$ cat src/rtl/vec3_pack.sv
// vec3_pack: gathers ARRAY_SIZE consecutive words from a first-word-fall-through
// scalar FIFO into one packed vector and pushes it into a downstream vector FIFO.
// Lane 0 holds the first word popped. A completed vector is always written;
// flush only discards a partially gathered vector.
module vec3_pack #(
    parameter int DATA_WIDTH = 32,
    parameter int ARRAY_SIZE = 3
) (
    input  logic                                 clock,
    input  logic                                 reset,
    input  logic [DATA_WIDTH-1:0]                in_dout,
    input  logic                                 in_empty,
    output logic                                 in_rd_en,
    input  logic                                 flush,
    output logic [ARRAY_SIZE-1:0][DATA_WIDTH-1:0] out_din,
    output logic                                 out_wr_en,
    input  logic                                 out_full,
    output logic [31:0]                          vec_count
);

    localparam int IDX_W = (ARRAY_SIZE > 1) ? $clog2(ARRAY_SIZE) : 1;
    localparam logic [IDX_W-1:0] LAST_IDX = IDX_W'(ARRAY_SIZE - 1);

    typedef enum logic {
        GATHER = 1'b0,
        PUSH   = 1'b1
    } state_t;

    state_t                                state_q, state_d;
    logic [IDX_W-1:0]                      idx_q, idx_d;
    logic [ARRAY_SIZE-1:0][DATA_WIDTH-1:0] lane_q, lane_d;
    logic [31:0]                           cnt_q, cnt_d;

    // Next-state and handshake logic; both strobes are forced low while reset is asserted.
    always_comb begin
        // NOTE: every signal written here gets a default first so no latch is inferred.
        state_d   = state_q;
        idx_d     = idx_q;
        lane_d    = lane_q;
        cnt_d     = cnt_q;
        in_rd_en  = 1'b0;
        out_wr_en = 1'b0;

        case (state_q)
            GATHER: begin
                in_rd_en = reset && !in_empty && !flush;
                if (flush) begin
                    // Drop the partial vector; stale lanes get overwritten by the next gather.
                    idx_d = '0;
                end else if (in_rd_en) begin
                    lane_d[idx_q] = in_dout;
                    if (idx_q == LAST_IDX) begin
                        idx_d   = '0;
                        state_d = PUSH;
                    end else begin
                        idx_d = idx_q + 1'b1;
                    end
                end
            end
            PUSH: begin
                // Flush is ignored here: a completed vector is always written.
                out_wr_en = reset && !out_full;
                if (out_wr_en) begin
                    cnt_d   = cnt_q + 32'd1;
                    state_d = GATHER;
                end
            end
            default: state_d = GATHER;
        endcase
    end

    // State, index, lane and counter registers with asynchronous active-low reset.
    always_ff @(posedge clock or negedge reset) begin
        // NOTE: sequential state uses non-blocking assignments so all flops update together.
        if (!reset) begin
            state_q <= GATHER;
            idx_q   <= '0;
            lane_q  <= '0;
            cnt_q   <= '0;
        end else begin
            state_q <= state_d;
            idx_q   <= idx_d;
            lane_q  <= lane_d;
            cnt_q   <= cnt_d;
        end
    end

    assign out_din   = lane_q;
    assign vec_count = cnt_q;

endmodule

$ cat config.mk
export PLATFORM = ihp-sg13g2
export DESIGN_NAME = vec3_pack
export DESIGN_NICKNAME = d
export VERILOG_FILES = /design/src/rtl/vec3_pack.sv
export SDC_FILE = /design/constraint.sdc
export NUM_CORES = 1
export LEC_CHECK = 0
export BUFFER_PORTS_ARGS = -buffer_cell sg13g2_buf_2
export CAP_MARGIN = 20
export CELL_PAD_IN_SITES_DETAIL_PLACEMENT = 1
export CELL_PAD_IN_SITES_GLOBAL_PLACEMENT = 1
export CORE_ASPECT_RATIO = 2
export CORE_UTILIZATION = 26
export DETAILED_ROUTE_END_ITERATION = 7
export GPL_TIMING_DRIVEN = 0
export PLACE_DENSITY_LB_ADDON = 0.1
export SETUP_SLACK_MARGIN = 0.15
export SYNTH_ARGS = -nofsm -noshare
export SYNTH_HDL_FRONTEND = slang
export SYNTH_SLANG_ARGS = --single-unit
$ cat constraint.sdc
create_clock -name clock -period 2.9 [get_ports clock]
set_input_delay 0.145 -clock clock [delete_from_list [all_inputs] [get_ports clock]]
set_output_delay 0.145 -clock clock [all_outputs]
set_load 0.05 [all_outputs]
# After elaboration in Yosys (flattened, before gate mapping)
# Cells that the tools add are included.
# word_totals
register_bits,131
in_bits,37
output_inout_bits,130
word_cells,37
# op_classes
n_addsub,2
magnitude_cmp,2
eq_ne,1
muxes,13
bitwise,2
n_reduce_logical,11
# ops
operator,n
96-bit bitwise mux,1
32-bit demux with 2-bit select,1
32-bit by 1-bit adder with 32-bit output (second input constant),1
32-bit two-way mux,1
1-bit two-way mux,6
2-bit two-way mux,3
1-bit logical AND,4
2-bit AND reduction,2
1-bit logical NOT,3
2-bit by 3-bit less-than comparator with 1-bit output (second input constant),1
3-bit AND reduction,1
2-bit by 1-bit adder with 2-bit output (second input constant),1
2-bit equality test (second input constant),1
2-bit by 1-bit greater-or-equal comparator with 1-bit output (second input constant),1
1-bit inverter,2
1-bit case mux with 2 select lines,1
2-bit nonzero test,1

# Logic depth before layout (Yosys ltp)
# Gate-level depths: netlist (run 1).
# depth
depth_word,6
mapped_depth,6
mapped_depth_nobuf,5

# Worst setup path after synthesis (run 1)
# No wires, ideal clock.
# synth_timing
path_type,input-to-reg
from,input port in_empty
to,"register lane_q, in the netlist out_din[10]"
setup_ns,0.121
t_arrival_ns,1.523
t_required_ns,2.779
setup_slack_ns,1.256
stages,5
n_path_buf,1
cell_sequence,nand2b_1 -> nor3_1 -> nand2_1 -> buf_1 -> mux2_1
# synth_via
elab_chain_len,4
# synth_lines
element,line,text
from (decl),12,"input logic in_empty,"
1-bit logical NOT,46,in_rd_en = reset && !in_empty && !flush;
1-bit logical AND (2 in series),46,
3-bit AND reduction (no source line),n/a,
to (signal assigned),83,lane_q <= lane_d;
to (decl),31,"logic [ARRAY_SIZE-1:0][DATA_WIDTH-1:0] lane_q, lane_d;"
# No other way between the ends.
# A chain may end at the register's enable or synchronous reset.

# Worst setup path in the final report (run 1)
# layout_timing
from,input port reset
to,register cnt_q[31] (netlist: vec_count[31])
# layout_via
elab_chain_len,2
# layout_lines
element,line,text
from (decl),10,"input logic reset,"
1-bit logical AND,62,out_wr_en = reset && !out_full;
2-bit AND reduction (no source line),n/a,
to (signal assigned),84,cnt_q <= cnt_d;
to (decl),32,"logic [31:0] cnt_q, cnt_d;"
# No other way between the ends.

==> summary.md, run 1 <==
| Metric | Value |
|---|---|
| Xor and xnor area share after synthesis | 0.0497 |
| Critical Path Max Stage Delay | 0.46 ns |
| Syn nets | ~370 |
| Hold slack | around 0.0046 ns |
| Die width | between 150 and 200 um |
| Post-DRT Antenna Nets | 0 |
| Total Wirelength | around 22000 um |
| Most common cell in the netlist | dfrbpq_1 |
| Ranking of synthesized cells by area | dfrbpq_1 69%, mux2_1 19%, xnor2_1 3.4%, xor2_1 1.6%, nand3_1 1.1% |
| Slowest-stage cell, CP | nor4_2 |
| Clk buf depth | 3 |
| Vias in the first global route | about 4200 |
| Drt first pass iters | 4 |
| Pwr/cell area | slightly below 500 mW/mm^2 |
| Yosys reg bits | between 100 and 150 |
| Final net count | between 600 and 700 |
| Fillers | between 2000 and 2500 |
| Residual DRC count | 0 |
| Clk pwr share | 0.362 |
| Final Hold Viols | 0 |
| Root Buffer | buf_8 |
| H-Tree Depth | 5 |
| Main combinational cell family by area after synthesis | multiplexers |
| CP required | 3.14 ns |
| Psw | about 1.5 mW |
| Post-Syn Area per Cell | 27.8 um^2 |
| Initial DRC count | 70 |
| Unique masters post-synth | 21 |
| Clock Skews | a little under 0.005 ns |
| # setup viols final | 0 |
| Sw Share | 0.236 |
| Register area | between 0.006 and 0.007 mm^2 |
| Clk sinks | about 130 |
| Gr usage total | 0.0603 |
| WL Metal2 | between 10000 and 15000 um |
| Ratio of routed vias to standard cells | between 5 and 6 |
| Slew headroom | 0.826 |
| Via count | approximately 3500 |
| Initial antenna violation count | 0 |
| Global-route wire length before repair | 33300 um |
| Metal4 WL | roughly 120 um |
| Hold Path Class | primary input to register |
| Largest net degree at the start of global routing | 17 |
| Die area | 0.0513 mm^2 |
| Die Y | 303 um |
| Inst Count DP | 535 |
| Max-cap violations | 0 |
| Placeable Area | around 0.035 mm^2 |
| Share of layout cells above drive strength 1 | 0.355 |
| RSZ-0062 raised after global routing | no |
| # diodes | 0 |
| Crit start category | primary input |
| Multi-input logic area | around 0.0028 mm^2 |
| Cells after synthesis | 336 |
| Fin. max-slew vios | 0 |
| Total gr overflow | 0 |
| Synth area leader | dfrbpq_1 |
| Highest ir drop seen on vdd | about 5700 uV |
| Crit Path Category | primary input to register |
| Max-fanout violation count | 1 |
| Initial Utilization | 0.265 |
| Hpwl dp | between 15000 and 20000 um |
| Seq/Total Area, Yosys | 0.686 |
| Worst path top cell family by delay | simple AND/OR/NAND/NOR gates |
| Final period utilization | 0.621 |
| Non-filler instance count after layout | 620 |
| Synth Flop Type | dfrbpq_1 |
| Rows | 70 |
| Buffers on Ports | 166 |
| Crit Path Max Fanout | 8 |
| I/O pins | roughly 170 |
| TritonCTS clock tree | done |
| Post-synth top area share | 0.686 |
| Top layer in use | Metal4 |
| Max Fclk | approximately 560 MHz |
| Worst-path clk slew | around 0.020 ns |
| Pint | between 4 and 5 mW |
| Tmin final | ~1.8 ns |
| Simple-Gate Fraction of Synth Area | 0.0598 |
| Combinational Power Share | 0.169 |
| Num CTS Buffers | 49 |
| Area Overhead vs Synth | 40.7% |
| Post-CTS Setup Bufs | 0 |
| Tapcells | 0 |
| Yosys warnings | 1 |
| Failing checks | max-fanout violations |
| Seq pwr share | 0.468 |
| Worst-margin pin slew | ~0.44 ns |
| Commonest cells post-synth | 131 x dfrbpq_1, 96 x mux2_1, 22 x xnor2_1 |
| Status | complete, but fails checks |
| Post-synthesis instance area | between 0.009 and 0.01 mm^2 |
| Post-synthesis mux area share | 0.186 |
| Crit path capture type | register |
| CP Cell Sequence | buf_2 > buf_1 > buf_1 > nand3b_1 > nor4_2 > nand3_1 > buf_4 > nor4_2 > xor2_1 |
| Leakage | roughly 1500 nW |
| CP arrival | between 2 and 2.5 ns |
| Routability cong. | roughly 0.54 |
| Compound-Gate Fraction of Synth Area | 0.00407 |
| Bufs and invs on worst path | 4 |
| WL/cell | 36.1 um |
| Worst skew pair latency | 0.37 ns |
| Routed Metal3 length | around 11000 um |
[cells by family after synthesis]
family                 count (synthesis)
multiplexers                          96
flip-flops                           131
XOR/XNOR                              32
AO/OA/AOI/OAI                          4
buffers and inverters                 17
AND/OR/NAND/NOR                       56
[cell type report]
type | count | area share
flip-flops and latches | 131 | 0.488
inverters | 4 | 0.00165
multi-input cells | 188 | 0.213
clock inverters | 3 | 0.00124
plain buffers | 13 | 0.00827
repair buffers | 232 | 0.174
clock buffers | 49 | 0.114
[power by group through the flow]
stage          registers, mW  logic (mW)  clock network [mW]
6_report                2.98        1.08                2.31
5_1_grt                 3.01        1.13                2.46
4_1_cts                 2.99        1.10                2.36
3_5_place_dp            3.00        1.07                   0
3_3_place_gp            3.01        1.05                   0
2_1_floorplan           3.51       0.174                   0
[state kept, by name (all words and copies together) (netlist names)]
name,flops
idx_q,2
state_q,1
out_din,96
vec_count,32
[worst min-delay path: cells and delay by family]
family / cells / cell delay, ns
and+or+nand+nor: 1 / 0.06
buffers and inverters: 1 / 0.06
AOI/OAI and AO/OA: 1 / 0.06
[cells in the final DEF (no fill, tap or decap)]
master         instances
buf_2                166
dfrbpq_1             131
mux2_1                96
buf_1                 44
buf_8                 33
dlygate4sd3_1         33
xnor2_1               22
buf_16                16
nand2_1               13
nand3_1               11
xor2_1                10
inv_1                  7
nand4_1                5
nor3_1                 4
nor2_1                 4
and2_1                 4
nand3b_1               3
nor2b_1                3
o21ai_1                3
and4_1                 3
nor4_2                 3
and3_1                 2
buf_4                  2
nand2b_1               1
a22oi_1                1
[final timing paths]
| check | from | slack, ns | cells past startpoint | endpoint |
|---|---|---|---|---|
| max in group asynchronous | reset | 2.11 | 4 | vec_count[27]$_DFFE_PN0P_ |
| min reg2reg | vec_count[15]$_DFFE_PN0P_ | 0.29 | 1 | vec_count[15]$_DFFE_PN0P_ |
| min in group asynchronous | reset | 0.31 | 3 | vec_count[20]$_DFFE_PN0P_ |
| max | reset | 1.10 | 9 | vec_count[31]$_DFFE_PN0P_ |
| min | out_full | 0.005 | 3 | state_q$_DFF_PN0_ |
| max reg2reg | state_q$_DFF_PN0_ | 1.22 | 6 | vec_count[31]$_DFFE_PN0P_ |
[layer usage]
metal | vias up | track usage
Metal1 | 1857 | -
Metal2 | 1665 | 0.144
Metal3 | 5 | 0.101
Metal4 | 0 | 0
Metal5 | - | 0
[repair_timing]
| item | 4_1_cts | 5_1_grt |
|---|---|---|
| resized for setup | 0 | 0 |
| hold endpoints to repair | 97 | 0 |
| hold buffers | 33 | 0 |
[stage by stage]
step	setup TNS [ns]	power, mW	util	setup WS (ns)	area (um^2)
6_report	0	6.37	0.373	1.10	13200
5_1_grt	0	6.60	0.373	0.827	13200
4_1_cts	0	6.44	0.373	1.02	13200
3_5_place_dp	0	4.07	0.314	0.672	11100
3_3_place_gp	-37.35	4.06	0.308	-0.690	10900
2_1_floorplan	0	3.68	-	1.26	9350
No activity file was read; power rests on OpenSTA's default activity.
==> inputs of run 2 (changes only) <==
Clock period 2.9 ns to 1.74 ns, I/O delays scaled along.
==> run 2 against run 1 <==
The flow still finishes with violations (max-fanout violations). Via count rose by 1.2%. Design area rose by 0.68%. Critical path depth rose by 1. Non-clock buffer count rose by 6. Sequential cell count did not move. Combinational power rose by 67%. Wire length rose by 0.98%. Die area did not move. Clock power rose by 67%. Power rose by 67%. Critical path type unchanged. Critical endpoint is now out_din[74]$_DFFE_PN0P_. Largest cell class unchanged.
==> summary.md, run 2 (same netlist as run 1, synthesis figures left out) <==
| Metric | Value |
|---|---|
| Status | complete, but fails checks |
| Failing checks | max-fanout violations |
| Gr usage total | 0.0606 (+0.000287) |
| Clock Skews | 0.00542 ns (+0.000538 ns) |
| Metal4 Use GR | 0 (unchanged) |
| CP Capture Point | out_din[74]$_DFFE_PN0P_ |
| Crit path launch | reset |
| Worst reg2reg path depth | 7 (+1) |
| RSZ-0062 raised after global routing | no |
| Initial Utilization | 0.265 (unchanged) |
| Final period utilization | 0.798 |
| Placeable Area | 0.0353 mm^2 (unchanged) |
| Initial antenna violation count | 0 (unchanged) |
| Total Wirelength | 22600 um (+0.98%) |
| Worst-path clk slew | 0.02 ns (about the same) |
| Buffers on Ports | 166 (unchanged) |
| Vias in the first global route | 4179 (+0.41%) |
| Flip-flop count of the largest register after layout | 96 (unchanged) |
| # diodes | 0 (unchanged) |
| Root Buffer | buf_8 |
| Metal2 usage | 0.146 (+0.00147) |
| Hold slack | 0.112 ns (+0.107 ns) |
| CP arrival | 1.63 ns (-0.41 ns) |
| Max Fclk | approximately 720 MHz |
| I/O pins | 167 (unchanged) |
| Global-route wire length before repair | 33400 um (+0.48%) |
| CP required | 1.98 ns (-1.16 ns) |
| Hpwl dp | 17300 um (unchanged) |
| Total gr overflow | 0 (unchanged) |
| H-Tree Depth | 5 (unchanged) |
| Crit Path Category | primary input to register |
| Slew headroom | 0.872 (+0.0460) |
| Metal3 GRT Util | 0.100 (-0.000136) |
| Post-DRT Antenna Nets | 0 (unchanged) |
| Worst r2r dst | vec_count[28]$_DFFE_PN0P_ |
| WL/cell | 36.1 um (about the same) |
| Commonest non-fill, non-tap cells in the layout | 176 x buf_2, 131 x dfrbpq_1, 96 x mux2_1 |
| Most common cell after layout, fill and taps aside | buf_2 |
| Inst Count DP | 535 (unchanged) |
| Die area | 0.0513 mm^2 (unchanged) |
| Worst-margin pin slew | 0.321 ns (-0.115 ns) |
| TritonCTS clock tree | done |
| Initial DRC count | 92 (+31%) |
| Die Y | 303 um (unchanged) |
| Crit Path Max Fanout | 8 (unchanged) |
| Worst reg2reg setup slack | 0.44 ns (-0.78 ns) |
| Worst skew pair latency | 0.37 ns (about the same) |
| Crit path capture type | register |
| Largest net degree at the start of global routing | 17 (unchanged) |
| Fin. max-slew vios | 0 (unchanged) |
| Max-fanout violation count | 1 (unchanged) |
| Ratio of routed vias to standard cells | 5.70 (+0.28%) |
| Layout Utilization | 0.375 (+0.00252) |
| Leakage | 1450 nW (-0.28%) |
| Tapcells | 0 (unchanged) |
| Rows | 70 (unchanged) |
| Crit start category | primary input |
| Pwr/cell area | 802 mW/mm^2 (+66%) |
| Clk buf depth | 3 (unchanged) |
| Clk sinks | 131 (unchanged) |
| # setup viols final | 0 (unchanged) |
| Most used routing layer in global routing | Metal2 |
| Share of layout cells above drive strength 1 | 0.372 (+0.0174) |
| Hold Path Class | primary input to register |
| Area Overhead vs Synth | 41.6% |
| Non-filler instance count after layout | 626 (+0.97%) |
| Num CTS Buffers | 49 (unchanged) |
| Final Hold Viols | 0 (unchanged) |
| Drt first pass iters | 4 (unchanged) |
| Highest ir drop seen on vdd | 9430 uV (+67%) |
| Final instance area | 0.0132 mm^2 (+0.68%) |
| Residual DRC count | 0 (unchanged) |
| Placed instance area | 0.0111 mm^2 (unchanged) |
| Tmin final | around 1.4 ns |
| Die width | 169 um (unchanged) |
| Max-cap violations | 0 (unchanged) |
| Worst reg2reg startpoint | vec_count[0]$_DFFE_PN0P_ |
| Via count | 3571 (+1.2%) |
| Final net count | 662 (+0.91%) |
| Routability cong. | 0.543 (unchanged) |
run 2: cell count changes in the layout (fill, tap and decap cells not counted), sizes merged:
cell | previous run | this run
buf | 261 | 266
dlygate4sd3 | 33 | 34
run 2: how the worst min path moves through the flow:
stage | startpoint | endpoint | slack, ns | cells past startpoint
5_1_grt | in_empty | idx_q[0]$_DFFE_PN0P_ | 0.1 | 5
6_report | in_empty | idx_q[0]$_DFFE_PN0P_ | 0.11 | 5
3_3_place_gp | flush | idx_q[0]$_DFFE_PN0P_ | 0.25 | 2
4_1_cts | in_empty | idx_q[0]$_DFFE_PN0P_ | 0.06 | 5
2_1_floorplan | flush | idx_q[0]$_DFFE_PN0P_ | 0.17 | 1
3_5_place_dp | flush | idx_q[0]$_DFFE_PN0P_ | 0.26 | 2
run 2: area by class of cell:
cell class	instances	area, um^2
Fill cell	2292	22100
Sequential cell	131	6420
Multi-Input combinational cell	188	2810
Timing Repair Buffer	238	2360
Clock buffer	49	1500
Buffer	13	111
Inverter	4	21.8
Clock inverter	3	16.3
run 2: metrics by stage:
stage	TNS [ns]	power (mW)	setup WS, ns
after floorplan	0	6.13	0.154
after detailed placement	-33.23	6.79	-0.430
final	0	10.6	0.352
after global routing	0	11.0	0.165
after CTS	0	10.7	0.182
after global placement	-212.11	6.76	-1.79
run 2: routing by layer:
| layer | up-vias | wire length [um] |
|---|---|---|
| Metal3 | 7 | 10700 |
| Metal4 | 0 | 117 |
| Metal5 | - | 0 |
| Metal1 | 1866 | - |
| Metal2 | 1698 | 11800 |
run 2: what timing repair did:
item                                    in CTS  in global routing
gates resized for setup                      5                  5
endpoints found under the setup margin      90                 55
endpoints found under the hold margin       99                  0
pin swaps                                    1                  1
gates cloned                                 0                  0
setup buffers                                3                  2
hold buffers                                34                  0
run 2: report_power, final:
| group | internal (mW) | switching (mW) | total (mW) |
|---|---|---|---|
| sequential | 4.78 | 0.188 | 4.97 |
| clock | 2.73 | 1.12 | 3.85 |
| combinational | 0.602 | 1.20 | 1.80 |
run 2: worst max-delay path, stage by stage:
cell and delay, ns:
buf_2 0.08, buf_1 0.16, buf_2 0.18, nand2b_1 0.15
nor3_2 0.18, nand3b_1 0.12, buf_2 0.15, buf_1 0.16
buf_2 0.19, mux2_1 0.17
==> inputs of run 3 (changes only) <==
Clock period 1.74 ns to 1.22 ns, I/O delays scaled along.
==> run 3 against run 2 <==
The flow finishes with violations (max-fanout violations, negative setup slack). Critical path depth decreased by 2. Register-to-register slack got worse by 0.46 ns. Non-clock buffer count is 54 higher. Critical path type is now register to register. Largest cell class unchanged.
==> summary.md, run 3 (same netlist as run 1, synthesis figures left out) <==
| Metric | Value |
|---|---|
| Status | complete, but fails checks |
| Failing checks | max-fanout violations, negative setup slack |
| Routed Metal3 length | 10900 um (+1.4%) |
| Worst reg2reg setup slack | -0.02 ns (-0.46 ns) |
| Total Wirelength | 23500 um (+4.2%) |
| Die Y | 303 um (unchanged) |
| CP required | 1.47 ns (-0.51 ns) |
| WL Metal2 | 12600 um (+7.5%) |
| Crit path capture type | register |
| Tmin final | approximately 1.2 ns |
| Routability cong. | 0.539 (-0.88%) |
| Slowest-stage cell, CP | dfrbpq_2 |
| RSZ-0062 raised after global routing | yes |
| Slew headroom | 0.856 (-0.0165) |
| Worst-path clk slew | 0.03 ns (about the same) |
| Crit Path Category | register to register |
| Largest net degree at the start of global routing | 17 (unchanged) |
| CP Cell Sequence | nand4_1 > nor4_2 > buf_2 > buf_1 > and2_2 > buf_8 > nand4_1 > xnor2_1 |
| Vias in the first global route | 4425 (+5.9%) |
| Final Hold Viols | 0 (unchanged) |
| Worst reg2reg path depth | 8 (+1) |
| Initial Utilization | 0.265 (unchanged) |
| Placed instance area | 0.0113 mm^2 (+2.2%) |
| Drt first pass iters | 4 (unchanged) |
| Root Buffer | buf_8 |
| Final net count | 716 (+8.2%) |
| Initial antenna violation count | 0 (unchanged) |
| Max Fclk | between 800 and 900 MHz |
| Highest ir drop seen on vdd | 5150 uV (-45%) |
| Final instance area | 0.0150 mm^2 (+14%) |
| Worst path top cell family by delay | simple AND/OR/NAND/NOR gates |
| Die width | 169 um (unchanged) |
| Total gr overflow | 0 (unchanged) |
| Tapcells | 0 (unchanged) |
| Buffers on Ports | 166 (unchanged) |
| Layout Utilization | 0.426 (+0.0511) |
| Fin. max-slew vios | 0 (unchanged) |
| Most common cell after layout, fill and taps aside | buf_2 |
| Clk sinks | 131 (unchanged) |
| Critical Path Max Stage Delay | 0.18 ns (about the same) |
| Metal4 WL | 24 um (-79%) |
| Initial DRC count | 99 (+7.6%) |
| Area Overhead vs Synth | 60.9% |
| I/O pins | 167 (unchanged) |
| TritonCTS clock tree | done |
| Worst-margin pin slew | 0.362 ns (+0.0412 ns) |
| Pwr/cell area | 1020 mW/mm^2 (+27%) |
| Max-cap violations | 0 (unchanged) |
| # diodes | 0 (unchanged) |
| Crit-path most repeated cell | nand4_1 |
| Clk buf depth | 3 (unchanged) |
| Final period utilization | 1.02 |
| Crit start category | register |
| Global-route wire length before repair | 35100 um (+5.1%) |
| Die area | 0.0513 mm^2 (unchanged) |
| Flip-flop count of the largest register after layout | 96 (unchanged) |
| Placeable Area | 0.0353 mm^2 (unchanged) |
| Commonest non-fill, non-tap cells in the layout | 175 x buf_2, 114 x dfrbpq_1, 96 x mux2_1 |
| Worst r2r dst | vec_count[22]$_DFFE_PN0P_ |
| Post-DRT Antenna Nets | 0 (unchanged) |
| Hold Path Class | primary input to asynchronous set/reset pin |
| Rows | 70 (unchanged) |
| Num CTS Buffers | 49 (unchanged) |
| Ratio of routed vias to standard cells | 5.44 (-4.6%) |
| Gr usage total | 0.0628 (+0.00220) |
| Clock Skews | 0.00826 ns (+0.00284 ns) |
| Crit Path Max Fanout | 8 (unchanged) |
| Worst reg2reg startpoint | vec_count[5]$_DFFE_PN0P_ |
| Leakage | 1370 nW (-5.3%) |
| Hpwl dp | 16900 um (-2.0%) |
| Via count | 3723 (+4.3%) |
| H-Tree Depth | 5 (unchanged) |
| Residual DRC count | 0 (unchanged) |
| Bufs and invs on worst path | 3 (-3) |
| Final WS setup | -0.0249 ns (-0.377 ns) |
| WL/cell | 34.4 um (-4.7%) |
| CP arrival | 1.50 ns (-0.13 ns) |
| Max-fanout violation count | 1 (unchanged) |
| Worst skew pair latency | 0.37 ns (about the same) |
| # setup viols final | 5 (+5) |
| Share of layout cells above drive strength 1 | 0.449 (+0.0766) |
run 3: changes by cell type in the layout (fill, tap and decap cells not counted), sizes merged:
cell,previous run,this run
buf,266,324
run 3: worst min-delay path: stages:
cell	delay (ns)
buf_8	0.05
buf_8	0.07
buf_16	0.07
buf_16	0.06
run 3: area by class of cell:
| type | instances | area [um^2] |
|---|---|---|
| Fill cell | 2207 | 20300 |
| Sequential cell | 131 | 6450 |
| Timing Repair Buffer | 292 | 3660 |
| Multi-Input combinational cell | 188 | 2860 |
| Clock buffer | 53 | 1530 |
| Buffer | 13 | 503 |
| Inverter | 4 | 27.2 |
| Clock inverter | 3 | 16.3 |
run 3: per-stage QoR:
stage | setup TNS (ns) | hold slack (ns) | power (mW) | setup slack [ns] | instances
4_1_cts | -0.0126 | 0.0688 | 15.5 | -0.0126 | 671
5_1_grt | -0.577 | 0.0368 | 15.9 | -0.0726 | 684
6_report | -0.0418 | 0.0554 | 15.4 | -0.0249 | 684
3_3_place_gp | -313.90 | 0.234 | 9.65 | -2.22 | 502
2_1_floorplan | -0.318 | 0.143 | 8.77 | -0.0715 | 336
3_5_place_dp | -146.61 | 0.236 | 9.69 | -1.29 | 535
run 3: report_power, final:
| part | switching (mW) | internal [mW] |
|---|---|---|
| clock network | 1.63 | 3.93 |
| logic | 1.74 | 0.985 |
| registers | 0.265 | 6.83 |
run 3: repair_timing:
action                                  in CTS  in global routing
resized for setup                           92                 37
pin swaps                                   11                  5
hold endpoints to repair                    99                  0
hold buffers                                34                  0
setup buffers                               46                 13
endpoints found under the setup margin     133                122
run 3: metal layers:
layer	vias to the layer above	share of wire	global-route usage
Metal5	-	0	0
Metal4	0	0.0010	0
Metal3	8	0.46	0.103
Metal2	1730	0.54	0.153
Metal1	1985	-	-
run 3: how the worst max path moves through the flow:
stage                                         from                         to  slack, ns  depth (start not counted)
after floorplan                  state_q$_DFF_PN0_  vec_count[19]$_DFFE_PN0P_      -0.07                          6
after global placement                       reset  vec_count[19]$_DFFE_PN0P_      -2.22                          7
final                     vec_count[5]$_DFFE_PN0P_  vec_count[22]$_DFFE_PN0P_      -0.02                          8
after global routing      vec_count[5]$_DFFE_PN0P_  vec_count[31]$_DFFE_PN0P_      -0.07                          7
after detailed placement                     reset    out_din[39]$_DFFE_PN0P_      -1.29                         13
after CTS                 vec_count[5]$_DFFE_PN0P_  vec_count[31]$_DFFE_PN0P_      -0.01                          7
